--- src/rtl/varredor_mux_if.sv ---
// Handshake bundle between the scan sequencer, the 8:1 byte multiplexer and the downstream consumer.
// The sequencer takes the slave view; the environment drives it through the master view.
interface varredor_mux_if #(
  parameter int LARGURA = 8
);
  logic               habilita;
  logic [7:0]         mascara;
  logic [LARGURA-1:0] dados_mux;
  logic               pronto;
  logic [2:0]         endereco;
  logic [LARGURA-1:0] dado_saida;
  logic [2:0]         canal_saida;
  logic               valido;
  logic               varredura_completa;

  modport master (
    output habilita, mascara, dados_mux, pronto,
    input  endereco, dado_saida, canal_saida, valido, varredura_completa
  );

  modport slave (
    input  habilita, mascara, dados_mux, pronto,
    output endereco, dado_saida, canal_saida, valido, varredura_completa
  );
endinterface

--- src/rtl/varredor_mux.sv ---
// Scan sequencer for the 8:1 byte multiplexer: selects each enabled channel, waits ESPERA
// settle cycles, captures the byte and hands it downstream over valid/ready with its channel tag.
module varredor_mux #(
  parameter int LARGURA = 8,
  parameter int ESPERA  = 2
) (
  input  logic          clk,
  input  logic          rst_n,
  varredor_mux_if.slave bus
);

  typedef enum logic [1:0] {
    S_OCIOSO  = 2'd0,
    S_ESPERA  = 2'd1,
    S_ENTREGA = 2'd2
  } estado_t;

  localparam logic [3:0] CONT_INI = 4'(ESPERA - 1);

  estado_t    estado;
  logic [3:0] contador;
  logic [2:0] prox_canal;
  logic       prox_wrap;

  function automatic logic [2:0] menor_canal(input logic [7:0] m);
    logic [2:0] idx;
    idx = 3'd0;
    for (int i = 7; i >= 0; i--)
      if (m[i]) idx = 3'(i);
    return idx;
  endfunction

  // Returns {wrap, index}: wrap is set when no enabled channel lies above the current one.
  function automatic logic [3:0] proximo_canal(input logic [7:0] m, input logic [2:0] c);
    logic [2:0] idx;
    logic       achou;
    idx   = 3'd0;
    achou = 1'b0;
    for (int i = 7; i >= 0; i--)
      if (m[i] && (i > int'(c))) begin
        idx   = 3'(i);
        achou = 1'b1;
      end
    if (!achou) idx = menor_canal(m);
    return {!achou, idx};
  endfunction

  always_comb begin
    {prox_wrap, prox_canal} = proximo_canal(bus.mascara, bus.canal_saida);
  end

  always_ff @(posedge clk or negedge rst_n) begin
    if (!rst_n) begin
      estado                 <= S_OCIOSO;
      contador               <= 4'd0;
      bus.endereco           <= 3'd0;
      bus.dado_saida         <= {LARGURA{1'b0}};
      bus.canal_saida        <= 3'd0;
      bus.valido             <= 1'b0;
      bus.varredura_completa <= 1'b0;
    end else begin
      bus.varredura_completa <= 1'b0;
      case (estado)
        S_OCIOSO: begin
          if (bus.habilita && (bus.mascara != 8'd0)) begin
            bus.endereco <= menor_canal(bus.mascara);
            contador     <= CONT_INI;
            estado       <= S_ESPERA;
          end
        end
        S_ESPERA: begin
          // Dropping habilita wins over a capture due on the same edge.
          if (!bus.habilita) begin
            estado <= S_OCIOSO;
          end else if (contador != 4'd0) begin
            contador <= contador - 4'd1;
          end else begin
            bus.dado_saida  <= bus.dados_mux;
            bus.canal_saida <= bus.endereco;
            bus.valido      <= 1'b1;
            estado          <= S_ENTREGA;
          end
        end
        S_ENTREGA: begin
          if (bus.pronto) begin
            bus.valido <= 1'b0;
            if (prox_wrap) bus.varredura_completa <= 1'b1;
            if (bus.habilita && (bus.mascara != 8'd0)) begin
              bus.endereco <= prox_canal;
              contador     <= CONT_INI;
              estado       <= S_ESPERA;
            end else begin
              estado <= S_OCIOSO;
            end
          end
        end
        default: estado <= S_OCIOSO;
      endcase
    end
  end

endmodule

--- src/flat_wrapper.sv ---
// flat-port wrapper written by rule: the top's interface ports become plain ports
module varredor_mux_flat 
#(
  parameter int LARGURA = 8,
  parameter int ESPERA  = 2
)
  (clk, rst_n, bus_habilita, bus_mascara, bus_dados_mux, bus_pronto, bus_endereco, bus_dado_saida, bus_canal_saida, bus_valido, bus_varredura_completa);
  varredor_mux_if #(.LARGURA(LARGURA)) bus_i ();
  input  logic clk;
  input  logic rst_n;
  input wire logic [$bits(bus_i.habilita)-1:0] bus_habilita;
  input wire logic [$bits(bus_i.mascara)-1:0] bus_mascara;
  input wire logic [$bits(bus_i.dados_mux)-1:0] bus_dados_mux;
  input wire logic [$bits(bus_i.pronto)-1:0] bus_pronto;
  output wire logic [$bits(bus_i.endereco)-1:0] bus_endereco;
  output wire logic [$bits(bus_i.dado_saida)-1:0] bus_dado_saida;
  output wire logic [$bits(bus_i.canal_saida)-1:0] bus_canal_saida;
  output wire logic [$bits(bus_i.valido)-1:0] bus_valido;
  output wire logic [$bits(bus_i.varredura_completa)-1:0] bus_varredura_completa;
  assign bus_i.habilita = bus_habilita;
  assign bus_i.mascara = bus_mascara;
  assign bus_i.dados_mux = bus_dados_mux;
  assign bus_i.pronto = bus_pronto;
  assign bus_endereco = bus_i.endereco;
  assign bus_dado_saida = bus_i.dado_saida;
  assign bus_canal_saida = bus_i.canal_saida;
  assign bus_valido = bus_i.valido;
  assign bus_varredura_completa = bus_i.varredura_completa;
  varredor_mux #(.LARGURA(LARGURA), .ESPERA(ESPERA)) u_core (.clk(clk), .rst_n(rst_n), .bus(bus_i));
endmodule
--- config.mk ---
export PLATFORM = asap7
export DESIGN_NAME = varredor_mux_flat
export DESIGN_NICKNAME = d
export VERILOG_FILES = /design/src/rtl/varredor_mux_if.sv /design/src/rtl/varredor_mux.sv /design/src/flat_wrapper.sv
export SDC_FILE = /design/constraint.sdc
export NUM_CORES = 1
export LEC_CHECK = 0
export BUFFER_PORTS_ARGS = -buffer_cell BUFx2_ASAP7_75t_R
export CAP_MARGIN = 25
export CORE_MARGIN = 3
export CORE_UTILIZATION = 40
export CORNER = WC
export CTS_CLUSTER_SIZE = 25
export DETAILED_ROUTE_END_ITERATION = 8
export PLACE_DENSITY = 0.76
export SYNTH_ARGS = -nofsm -noshare
export SYNTH_HDL_FRONTEND = slang
export SYNTH_SLANG_ARGS = --single-unit
--- constraint.sdc ---
# times in ps, capacitances in fF
create_clock -name clk -period 380 [get_ports clk]
set_input_delay 19 -clock clk [delete_from_list [all_inputs] [get_ports clk]]
set_output_delay 19 -clock clk [all_outputs]
set_load 10 [all_outputs]
After elaboration in Yosys (flattened, before gate mapping):

Index checks and enable logic that the tools add are counted.

* magnitude comparators: 7
* reductions and logical operators: 19
* bitwise logic cells: 1
* add/subtract/negate cells: 1
* muxes and demuxes: 45
* eq/ne operators: 9

Operators with widths (number)
* 2-to-1 mux 3 bit: 19
* 2-to-1 mux 4 bit: 4
* 2-to-1 mux 1 bit: 14
* > comparator 3 bit, first input constant: 4
* one-hot mux 4 bit (3 select lines): 1
* AND reduction 4 bit: 3
* logical AND 1 bit: 8
* 2-to-1 mux 2 bit: 4
* nonzero test 8 bit: 1
* > comparator 2 x 3 -> 1 bit, first input constant: 2
* inequality test 2 x 1 -> 1 bit, second input constant: 3
* inequality test 2 bit, second input constant: 3
* one-hot mux 2 bit (3 select lines): 1
* one-hot mux 3 bit (2 select lines): 1
* AND reduction 3 bit: 2
* nonzero test 2 bit: 2
* nonzero test 4 bit: 1
* subtractor 4 x 1 -> 4 bit, second input constant: 1
* > comparator 1 x 3 -> 1 bit, first input constant: 1
* inequality test 3 bit, second input constant: 1
* nonzero test 3 bit: 1
* == test 2 x 1 -> 1 bit, second input constant: 1
* == test 2 bit, second input constant: 1
* logical NOT 2 bit: 1
* 2 further kinds: 2

* input bits: 20
* output and inout bits: 16
* register bits: 22
* logic and storage cells: 89

Logic depth before layout (Yosys ltp):

Gate-level depths: netlist (run 1).

* word-level depth: 13
* gate-level depth with buffers: 6
* depth with buffers taken out: 5

Worst setup path before layout (run 1):

No wires, ideal clock.

* kind: reg2reg
* from: reg, netlist name u_core.bus.canal_saida[1]
* to: reg, netlist name u_core.bus.endereco[0]
* path buffers: 1
* arrival time: 366.4 ps
* cell stages (with the launch flop): 7
* path slack: -21.8 ps
* clock period less this slack: 401.8 ps
* library setup time: 35.5 ps
* data required time: 344.5 ps
* cells stage by stage: DFFASRHQNx1 -> BUFx3 -> INVx1 -> AND4x1 -> OR3x1 -> OA211x2 -> OA22x2

* longest elaborated chain between the ends: 13
* elaborated cells on any way between the ends: 32
* classes of those cells: 7 x order compare; 18 x mux; 7 x reduce/logical

Ends and longest elaborated chain
* > comparator 3 bit: line varredor_mux.sv:40 `if (m[i] && (i > int'(c))) begin`
* logical AND 1 bit: line varredor_mux.sv:40
* 2-to-1 mux 3 bit / 2-to-1 mux 1 bit (equally long branches) (7 in a row): line varredor_mux.sv:40
* 2-to-1 mux 3 bit *: line varredor_mux.sv:44 `if (!achou) idx = menor_canal(m);`
* 2-to-1 mux 3 bit *: line varredor_mux.sv:88 `if (bus.habilita && (bus.mascara != 8'd0)) begin`
* 2-to-1 mux 3 bit *: line varredor_mux.sv:85 `if (bus.pronto) begin`
* one-hot mux 3 bit (2 select lines) *: line varredor_mux.sv:63 `case (estado)`

Mark *: on every way between the ends. The rest lies on a longest branch, timed or not. The select of a mux whose other input is x is not followed.
A chain may end at the register's enable or synchronous reset.

Final worst setup path (run 1):

* from: reg, netlist name u_core.bus.canal_saida[2]
* to: reg, netlist name u_core.bus.endereco[2]

* longest elaborated chain between the ends: 13
* elaborated cells on any way between the ends: 32
* classes of those cells: 7 x order compare; 18 x mux; 7 x reduce/logical

Ends and longest elaborated chain (line)
* > comparator 3 bit: varredor_mux.sv:40
* logical AND 1 bit: varredor_mux.sv:40
* 2-to-1 mux 3 bit / 2-to-1 mux 1 bit (equally long branches) (7 in a row): varredor_mux.sv:40
* 2-to-1 mux 3 bit *: varredor_mux.sv:44
* 2-to-1 mux 3 bit *: varredor_mux.sv:88
* 2-to-1 mux 3 bit *: varredor_mux.sv:85
* one-hot mux 3 bit (2 select lines) *: varredor_mux.sv:63

Marked as above.

==> flow_summary.yaml, run 1 <==
layout:
  fillCellCount: 263
  fin_nets: 254
  drive_above_1_share_pct: 41.2
  final_area_um2: 26.7
  multi_input_area_um2: 9.48
  final_core_util_pct: 56.8
  instances_no_fill: 283
  seq_area_um2: 8.34
  area_growth_pct: 35.5
  n_antenna_cell: 0
setup_path:
  path_class: "reg -> reg"
  arrival_ps: 429
  end_kind: "flip-flop"
  crit_required_ps: 422
  crit_path_max_fanout: 8
  startpoint_type: "flip-flop"
sta:
  period_share_pct: 102
  fin_skew_ps: 7.90
  grt_setup_unrepaired: "yes"
  max_freq_mhz: 2590
  finalCriticalPeriod_ps: 387
  setup_viol: 2
  slew_viol_final: 0
  max-slew-margin-rel_pct: 53.6
  worstMarginPinSlew_ps: 149
  hold_violations: 0
  fin_tns_setup_ps: -12.4
  postLayoutSetupSlackWorst_ps: -6.80
placed_design:
  hpwl_um: 386
  portBuffers: 35
  place_inst: 263
  gp_congestion: 0.504
  place_area_um2: 25.2
logic_synthesis:
  synth_top_cell_by_area: "DFFASRHQNx1"
  ys_types: 30
  synthFlopType: "DFFASRHQNx1"
  synth-seq-area-share_pct: 42.3
  synth_comb_area_leader: "compound AO/OA/AOI/OAI gates"
  yosys_warnings: 1
  synth_xor_area_share_pct: 0
  avgSynthCellArea_um2: 0.131
  synth_top_area_share_pct: 42.3
  syn_inst: 150
  synth_fa_ha_area_share_pct: 0
  yosys.area_share.simple_pct: 21.0
  synth-compound-area-share_pct: 26.9
  yosys-top-cells-area: "DFFASRHQNx1 42%, AO21x1 6.7%, INVx1 6.7%"
  ys_ff_latch: 22
  async_reset_ff_share_pct: 100
  netlist_area_um2: 19.7
clock_tree:
  clk_transition_reported_paths_ps: 63
  htreeDepth: 1
  clock-sinks: 22
  cts_tree: "built"
  cts_buffer_depth: 2
  ctsRootBufferMaster: "BUFx2"
  clock_latency_ps: 73
  cts_buffers: 3
hold_path:
  min_path_type: "in -> async"
status:
  violations: "negative setup slack"
  status: "finished with violations"
pwr:
  switching_share_pct: 50.6
  seq_power_share_pct: 27.5
  p_leak_uw: 0.249
  p_int_uw: 180
  combPwrFrac_pct: 65.8
  power_density_nw_per_um2: 13700
  vdd_drop_max_uv: 2850
  p_total_uw: 364
  switchingPower_uw: 185
  power_frac_clock_pct: 6.7
floorplanning:
  start_util_pct: 41.9
  rows: 25
  coreArea_um2: 47.0
  num_io_pins: 36
  dieWidth_um: 13.0
  dieArea_um2: 169
  chipHeight_um: 13.0
grt:
  gr-total-overflow: 0
  grt_start_max_net_pins: 23
  grt_use_total_pct: 3.33
  grt_pass1_vias: 1487
  grt_pass1_wl_um: 729
route:
  via_per_inst: 5.94
  dr.pass1.iters: 3
  ant_nets: 0
  drc: 0
  wl_per_cell_um: 1.67
  routed_wirelength_um: 474
  vias: 1681
  drt_iter0_drc: 33
run:
  maxCapViolations: 0
## cell type report
| type | count | share of cell area, % |
|---|---|---|
| Clock inverter | 1 | 0.273 |
| Timing Repair Buffer | 65 | 18.1 |
| Multi-Input combinational cell | 90 | 35.5 |
| Tap cell | 50 | 5.46 |
| Tie cell | 22 | 3.60 |
| Clock buffer | 3 | 0.819 |
| Inverter | 30 | 5.02 |
| Sequential cell | 22 | 31.2 |
## cells by family (layout without fill, tap and decap cells)
family,Yosys count,in the layout
AO/OA/AOI/OAI,45,45
buffers and inverters,37,99
flip-flops,22,22
other,1,22
AND/OR/NAND/NOR,45,45
## worst max-delay path, stage by stage (launching register included)
cell	delay (ps)
DFFASRHQNx1	135
AND2x2	49
AO32x1	57
OA21x2	45
OR3x1	48
AOI22x1	22
## layout by cell type, fill, tap and decap left out, drive strengths merged, types with 3 or more instances in the layout
| cell | count |
|---|---|
| DFFASRHQN | 22 |
| AND4 | 3 |
| INV | 31 |
| BUF | 68 |
| AND3 | 12 |
| OA21 | 7 |
| AO221 | 3 |
| NAND2 | 8 |
| OAI21 | 3 |
| OR2 | 4 |
| NOR2 | 6 |
| AO32 | 4 |
| TIEHI | 22 |
| AND2 | 5 |
| AO21 | 15 |
| OR3 | 3 |
## worst paths after layout
check | slack, ps | cells past startpoint | to | startpoint
max | -7 | 5 | u_core.bus.endereco[2] | u_core.bus.canal_saida[2]
min in group clk | 8 | 4 | u_core.bus.dado_saida[5] | bus_dados_mux[5]
min reg2reg | 87 | 1 | u_core.bus.valido | u_core.bus.valido
max reg2reg | -7 | 5 | u_core.bus.endereco[2] | u_core.bus.canal_saida[2]
min | 0.6 | 3 | u_core.contador[2] | rst_n
max in group asynchronous | 335 | 3 | u_core.bus.endereco[0] | rst_n
## metal layers
| layer | track usage, % | routed length, um |
|---|---|---|
| M7 | 0 | 0 |
| M6 | 0 | 0 |
| M5 | 1.82 | 45 |
| M4 | 1.33 | 43 |
| M3 | 5.92 | 208 |
| M2 | 7.28 | 177 |
## timing repair
| action | 4_1_cts | 5_1_grt |
|---|---|---|
| endpoints found under the hold margin | 33 | 0 |
| gates resized for setup | 0 | 3 |
| pin swaps | 1 | 3 |
| hold buffers | 13 | 0 |
| endpoints found under the setup margin | 3 | 8 |
| setup buffers | 1 | 2 |
## metrics by stage
step | setup WS [ps] | hold WS, ps
2_1_floorplan | 2.33 | -9.25
3_3_place_gp | -3.32 | 44.2
3_5_place_dp | -6.19 | 44.3
4_1_cts | -5.84 | 2.62
5_1_grt | -18.4 | 2.00
6_report | -6.80 | 0.575
## Yosys cell counts (3+ instances only)
cell type and n:
BUFx3 4, INVx1 30, AO221x1 3, OR3x1 3, AND2x2 5, NOR2x1 6
DFFASRHQNx1 22, BUFx2 3, OAI21x1 3, OR2x2 3, AND3x1 12, AO32x1 4
AND4x1 3, NAND2x1 8, OA21x2 7, AO21x1 15
## sequential cells by signal (all words and copies together) (netlist names)
register and cells:
u_core.contador 4, u_core.bus.endereco 3, u_core.bus.valido 1, u_core.bus.varredura_completa 1, u_core.bus.dado_saida 8, u_core.estado 2, u_core.bus.canal_saida 3
## power groups by stage
stage,Clock [uW],Combinational (uW),Sequential (uW)
floorplan,0,189,97.2
global placement,0,233,102
detailed placement,0,234,102
CTS,25.0,238,100
global route,26.6,251,102
finish,24.5,240,100
Power figures use the tool's default switching activity.
==> run 2: changes to the inputs <==
--- a/config.mk
+++ b/config.mk
@@ -12,7 +12,7 @@
 export CORNER = WC
 export CTS_CLUSTER_SIZE = 25
 export DETAILED_ROUTE_END_ITERATION = 8
-export PLACE_DENSITY = 0.76
+export PLACE_DENSITY_LB_ADDON = 0.2
 export SYNTH_ARGS = -nofsm -noshare
 export SYNTH_HDL_FRONTEND = slang
 export SYNTH_SLANG_ARGS = --single-unit
==> constraint.sdc (replaced) <==
# times in ps, capacitances in fF
create_clock -name clk -period 490 [get_ports clk]
set_input_delay 24.5 -clock clk [delete_from_list [all_inputs] [get_ports clk]]
set_output_delay 24.5 -clock clk [all_outputs]
set_load 10 [all_outputs]
==> flow_summary.yaml, run 2 (synthesis results as in run 1) <==
placed_design:
  hpwl_um: 380
  portBuffers: 35
  place_ws_ps: 77.6
  gp_congestion: 0.518
run:
  maxCapViolations: 0
pwr:
  p_total_uw: 266
  power_density_nw_per_um2: 10500
  p_leak_uw: 0.223
  vdd_drop_max_uv: 1840
layout:
  area_growth_pct: 28.8
  fin_nets: 238
  n_antenna_cell: 0
  fillCellCount: 251
  drive_above_1_share_pct: 34.6
  largestRegisters: "u_core.bus.dado_saida x8, u_core.contador x4"
  final_cell_mix: "52 x BUFx2, 30 x INVx1, 22 x DFFASRHQNx1, 22 x TIEHIx1, 15 x AO21x1"
  top_register: "u_core.bus.dado_saida"
  largest_reg_flops: 8
  final_common_cell: "BUFx2"
setup_path:
  end_kind: "flip-flop"
  crit_required_ps: 543
  crit_chain: "AND3x1 -> AND4x1 -> BUFx2 -> AND2x2 -> OA21x2"
  startpoint_type: "flip-flop"
  path_class: "reg -> reg"
  arrival_ps: 469
  crit_path_max_fanout: 10
  max_stage_delay_ps: 125
  worst_path_max_delay_cell: "DFFASRHQNx1"
route:
  dr.pass1.iters: 2
  drc: 0
  routed_wirelength_um: 471
  drt_iter0_drc: 51
  wl_per_cell_um: 1.76
  ant_nets: 0
  via_per_inst: 6.04
  vias: 1612
clock_tree:
  cts_resized: 0
  post-cts-setup-buffers: 0
  cts_buffer_depth: 2
  clock-sinks: 22
  clk_transition_reported_paths_ps: 63
  ctsRootBufferMaster: "BUFx2"
  cts_tree: "built"
  clock_latency_ps: 72
  cts_buffers: 3
  htreeDepth: 1
sta:
  fin_tns_setup_ps: 0
  fin_skew_ps: 7.56
  period_share_pct: 84.9
  setup_viol: 0
  fin_hold_ws_ps: 7.80
  finalCriticalPeriod_ps: 416
  worstMarginPinSlew_ps: 150
  max_freq_mhz: 2400
  postLayoutSetupSlackWorst_ps: 74.1
  grt_setup_unrepaired: "no"
  slew_viol_final: 0
  hold_violations: 0
  max-slew-margin-rel_pct: 53.3
grt:
  gr-total-overflow: 0
  grt_pass1_wl_um: 730
  grt_use_total_pct: 3.35
  grt_pass1_vias: 1501
  grt_start_max_net_pins: 23
floorplanning:
  start_util_pct: 41.9
  dieArea_um2: 169
  rows: 25
  coreArea_um2: 47.0
  chipHeight_um: 13.0
  num_io_pins: 36
  dieWidth_um: 13.0
hold_path:
  min_path_type: "in -> async"
status:
  status: "complete, no violations"
==> run 2: cell count changes in the layout (fill, tap and decap cells not counted), sizes merged <==
| cell | change |
|---|---|
| BUF | -16 |
==> run 2: critical path, delay by kind of cell (launching register included) <==
kind	cells	cell delay (ps)
and+or+nand+nor	3	176
AOI/OAI and AO/OA	1	40
DFF	1	125
buffers and inverters	1	54
==> run 2: path summary, 6_finish.rpt <==
| check | startpoint | endpoint | slack [ps] | cells past startpoint |
|---|---|---|---|---|
| setup / recovery | u_core.contador[0] | u_core.bus.canal_saida[2] | 74 | 5 |
| max in group asynchronous | rst_n | u_core.estado[1] | 439 | 3 |
| setup reg to reg | u_core.contador[0] | u_core.bus.canal_saida[2] | 74 | 5 |
| hold reg to reg | u_core.bus.valido | u_core.bus.valido | 86 | 1 |
| min in group clk | bus_dados_mux[4] | u_core.bus.dado_saida[4] | 15 | 4 |
| hold / removal | rst_n | u_core.bus.dado_saida[5] | 8 | 3 |
==> run 2: routing by layer <==
metal | GRT usage [%] | wire, um
M5 | 1.40 | 33
M6 | 0 | 0
M7 | 0 | 0
M4 | 1.36 | 43
M3 | 6.53 | 217
M2 | 7.01 | 176
==> run 2: what timing repair did <==
item,in CTS,in global routing
hold endpoints to repair,33,1
hold buffers,12,1
endpoints found under the setup margin,0,0
==> run 2: layout make-up <==
type / count / area, um^2 / area share [%]
clock buffers: 3 / 0.219 / 0.862
clock inverters: 1 / 0.0729 / 0.287
inverters: 30 / 1.31 / 5.17
multi-input cells: 90 / 9.43 / 37.2
flip-flops and latches: 22 / 8.34 / 32.9
well taps: 50 / 1.46 / 5.75
tie cells: 22 / 0.962 / 3.79
repair buffers: 49 / 3.57 / 14.1
==> run 2: report_power, final <==
part	switching [uW]	internal [uW]
clock network	13.3	5.70
registers	17.2	64.6
logic	108	57.1
==> run 2: metrics by stage <==
step / std cells / util, % / cell area [um^2]
final: 267 / 54.0 / 25.4
after global routing: 267 / 54.0 / 25.4
after CTS: 266 / 53.8 / 25.3
after detailed placement: 250 / 51.3 / 24.1
after global placement: 250 / 51.3 / 24.1
after floorplan: 171 / - / 20.6
==> run 3: changes to the inputs <==
==> constraint.sdc (replaced) <==
# times in ps, capacitances in fF
create_clock -name clk -period 350 [get_ports clk]
set_input_delay 17.5 -clock clk [delete_from_list [all_inputs] [get_ports clk]]
set_output_delay 17.5 -clock clk [all_outputs]
set_load 10 [all_outputs]
==> flow_summary.yaml, run 3 (synthesis results as in run 1) <==
sta:
  fin_hold_ws_ps: 4.67
  setup_viol: 5
  finalCriticalPeriod_ps: 380
  hold_violations: 0
  max_freq_mhz: 2630
  postLayoutSetupSlackWorst_ps: -29.7
  grt_setup_unrepaired: "yes"
  fin_tns_setup_ps: -107
  max-slew-margin-rel_pct: 53.0
  worstMarginPinSlew_ps: 151
  fin_skew_ps: 6.19
  slew_viol_final: 0
  period_share_pct: 108
placed_design:
  gp_congestion: 0.532
  hpwl_um: 412
  place_ws_ps: -27.9
  portBuffers: 35
layout:
  largest_reg_flops: 8
  final_cell_mix: "67 x BUFx2, 27 x INVx1, 22 x DFFASRHQNx1, 22 x TIEHIx1, 15 x AO21x1"
  final_common_cell: "BUFx2"
  multi_input_area_um2: 9.58
  fillCellCount: 267
  largestRegisters: "u_core.bus.dado_saida x8, u_core.contador x4"
  drive_above_1_share_pct: 43.3
  area_growth_pct: 40.3
  n_antenna_cell: 0
  top_register: "u_core.bus.dado_saida"
  final_core_util_pct: 58.8
  fin_nets: 261
  seq_area_um2: 8.34
route:
  dr.pass1.iters: 4
  routed_wirelength_um: 499
  vias: 1697
  drt_iter0_drc: 33
  wl_per_cell_um: 1.72
  drc: 0
  dr_wl_m4_um: 35
  via_per_inst: 5.85
  wl_m3_um: 246
  ant_nets: 0
  drt-m2-wl_um: 174
setup_path:
  max_stage_delay_ps: 110
  worst_path_max_delay_cell: "DFFASRHQNx1"
  crit_path_max_fanout: 3
  path_class: "reg -> reg"
  path_buf_inv: 1
  startpoint_type: "flip-flop"
  arrival_ps: 420
  end_kind: "flip-flop"
  cp_top_family: "compound AO/OA/AOI/OAI gates"
  crit_required_ps: 390
  rr_startpoint: "u_core.bus.canal_saida[2]"
  startpoint: "u_core.bus.canal_saida[2]"
  crit_chain: "BUFx3 -> AND2x2 -> AO32x1 -> OA21x2 -> OR3x1 -> AOI22x1"
grt:
  grt_pass1_wl_um: 796
  gr-total-overflow: 0
  grt_use_total_pct: 3.66
  grt_start_max_net_pins: 23
  grt_pass1_vias: 1650
clock_tree:
  cts_buffer_depth: 2
  clk_transition_reported_paths_ps: 56
  clock-sinks: 22
  cts_tree: "built"
  cts_buffers: 3
  ctsRootBufferMaster: "BUFx2"
  clock_latency_ps: 70
  htreeDepth: 1
floorplanning:
  chipHeight_um: 13.0
  coreArea_um2: 47.0
  num_io_pins: 36
  dieArea_um2: 169
  dieWidth_um: 13.0
  start_util_pct: 41.9
  rows: 25
hold_path:
  min_path_type: "in -> async"
status:
  violations: "negative setup slack"
  status: "finished with violations"
run:
  maxCapViolations: 0
pwr:
  power_density_nw_per_um2: 15100
  vdd_drop_max_uv: 2930
  p_leak_uw: 0.265
-- run 3: changes by cell type in the layout (fill, tap and decap cells not counted), sizes merged --
cell / before / now
BUF: 52 / 76
INV: 31 / 30
-- run 3: where the power goes --
group / switching, uW / leakage, uW / internal [uW]
combinational: 170 / 0.210 / 109
clock: 17.1 / 0.00613 / 14.4
sequential: 16.1 / 0.0498 / 90.4
total: 203 / 0.265 / 214
-- run 3: cell type report --
class / instances / area share [%]
timing repair buffer: 72 / 20.1
tie: 22 / 3.48
multi-input combinational: 90 / 34.7
inverter: 30 / 4.91
clock buffer: 4 / 1.42
sequential: 22 / 30.2
tap: 50 / 5.28
-- run 3: metal layers --
layer | vias up | GRT usage [%] | part of all wire (%)
M4 | 31 | 1.24 | 7.0
M1 | 670 | - | -
M6 | 0 | 0 | 0
M3 | 106 | 7.67 | 49
M2 | 890 | 7.15 | 35
M7 | - | 0 | 0
M5 | 0 | 1.65 | 8.4
-- run 3: metrics by stage --
stage,cell area [um^2],power (uW),std cells
after floorplan,20.8,312,171
after global placement,25.8,372,269
after detailed placement,25.8,375,269
after CTS,27.6,419,290
after global routing,27.6,434,290
final,27.6,417,290
-- run 3: worst paths after layout --
check / to / slack [ps] / cells after the start
worst min register to register: u_core.bus.valido / 84 / 1
min in group clk: u_core.bus.endereco[2] / 10 / 4
worst max register to register: u_core.bus.endereco[2] / -30 / 6
max in group asynchronous: u_core.bus.canal_saida[1] / 303 / 3
worst min-delay path: u_core.bus.dado_saida[4] / 5 / 3
worst max-delay path: u_core.bus.endereco[2] / -30 / 6
-- run 3: timing repair --
action,4_1_cts,5_1_grt
endpoints found under the setup margin,7,12
endpoints found under the hold margin,33,0
setup buffers,4,0
pin swaps,8,7
resized for setup,7,1
hold buffers,13,0
-- run 3: worst register-to-register path, delay by kind of cell, from the launching register on --
kind	cells	stage delay, ps
buffers and inverters	1	40
and+or+nand+nor	2	79
DFF	1	110
AOI/OAI and AO/OA	3	121
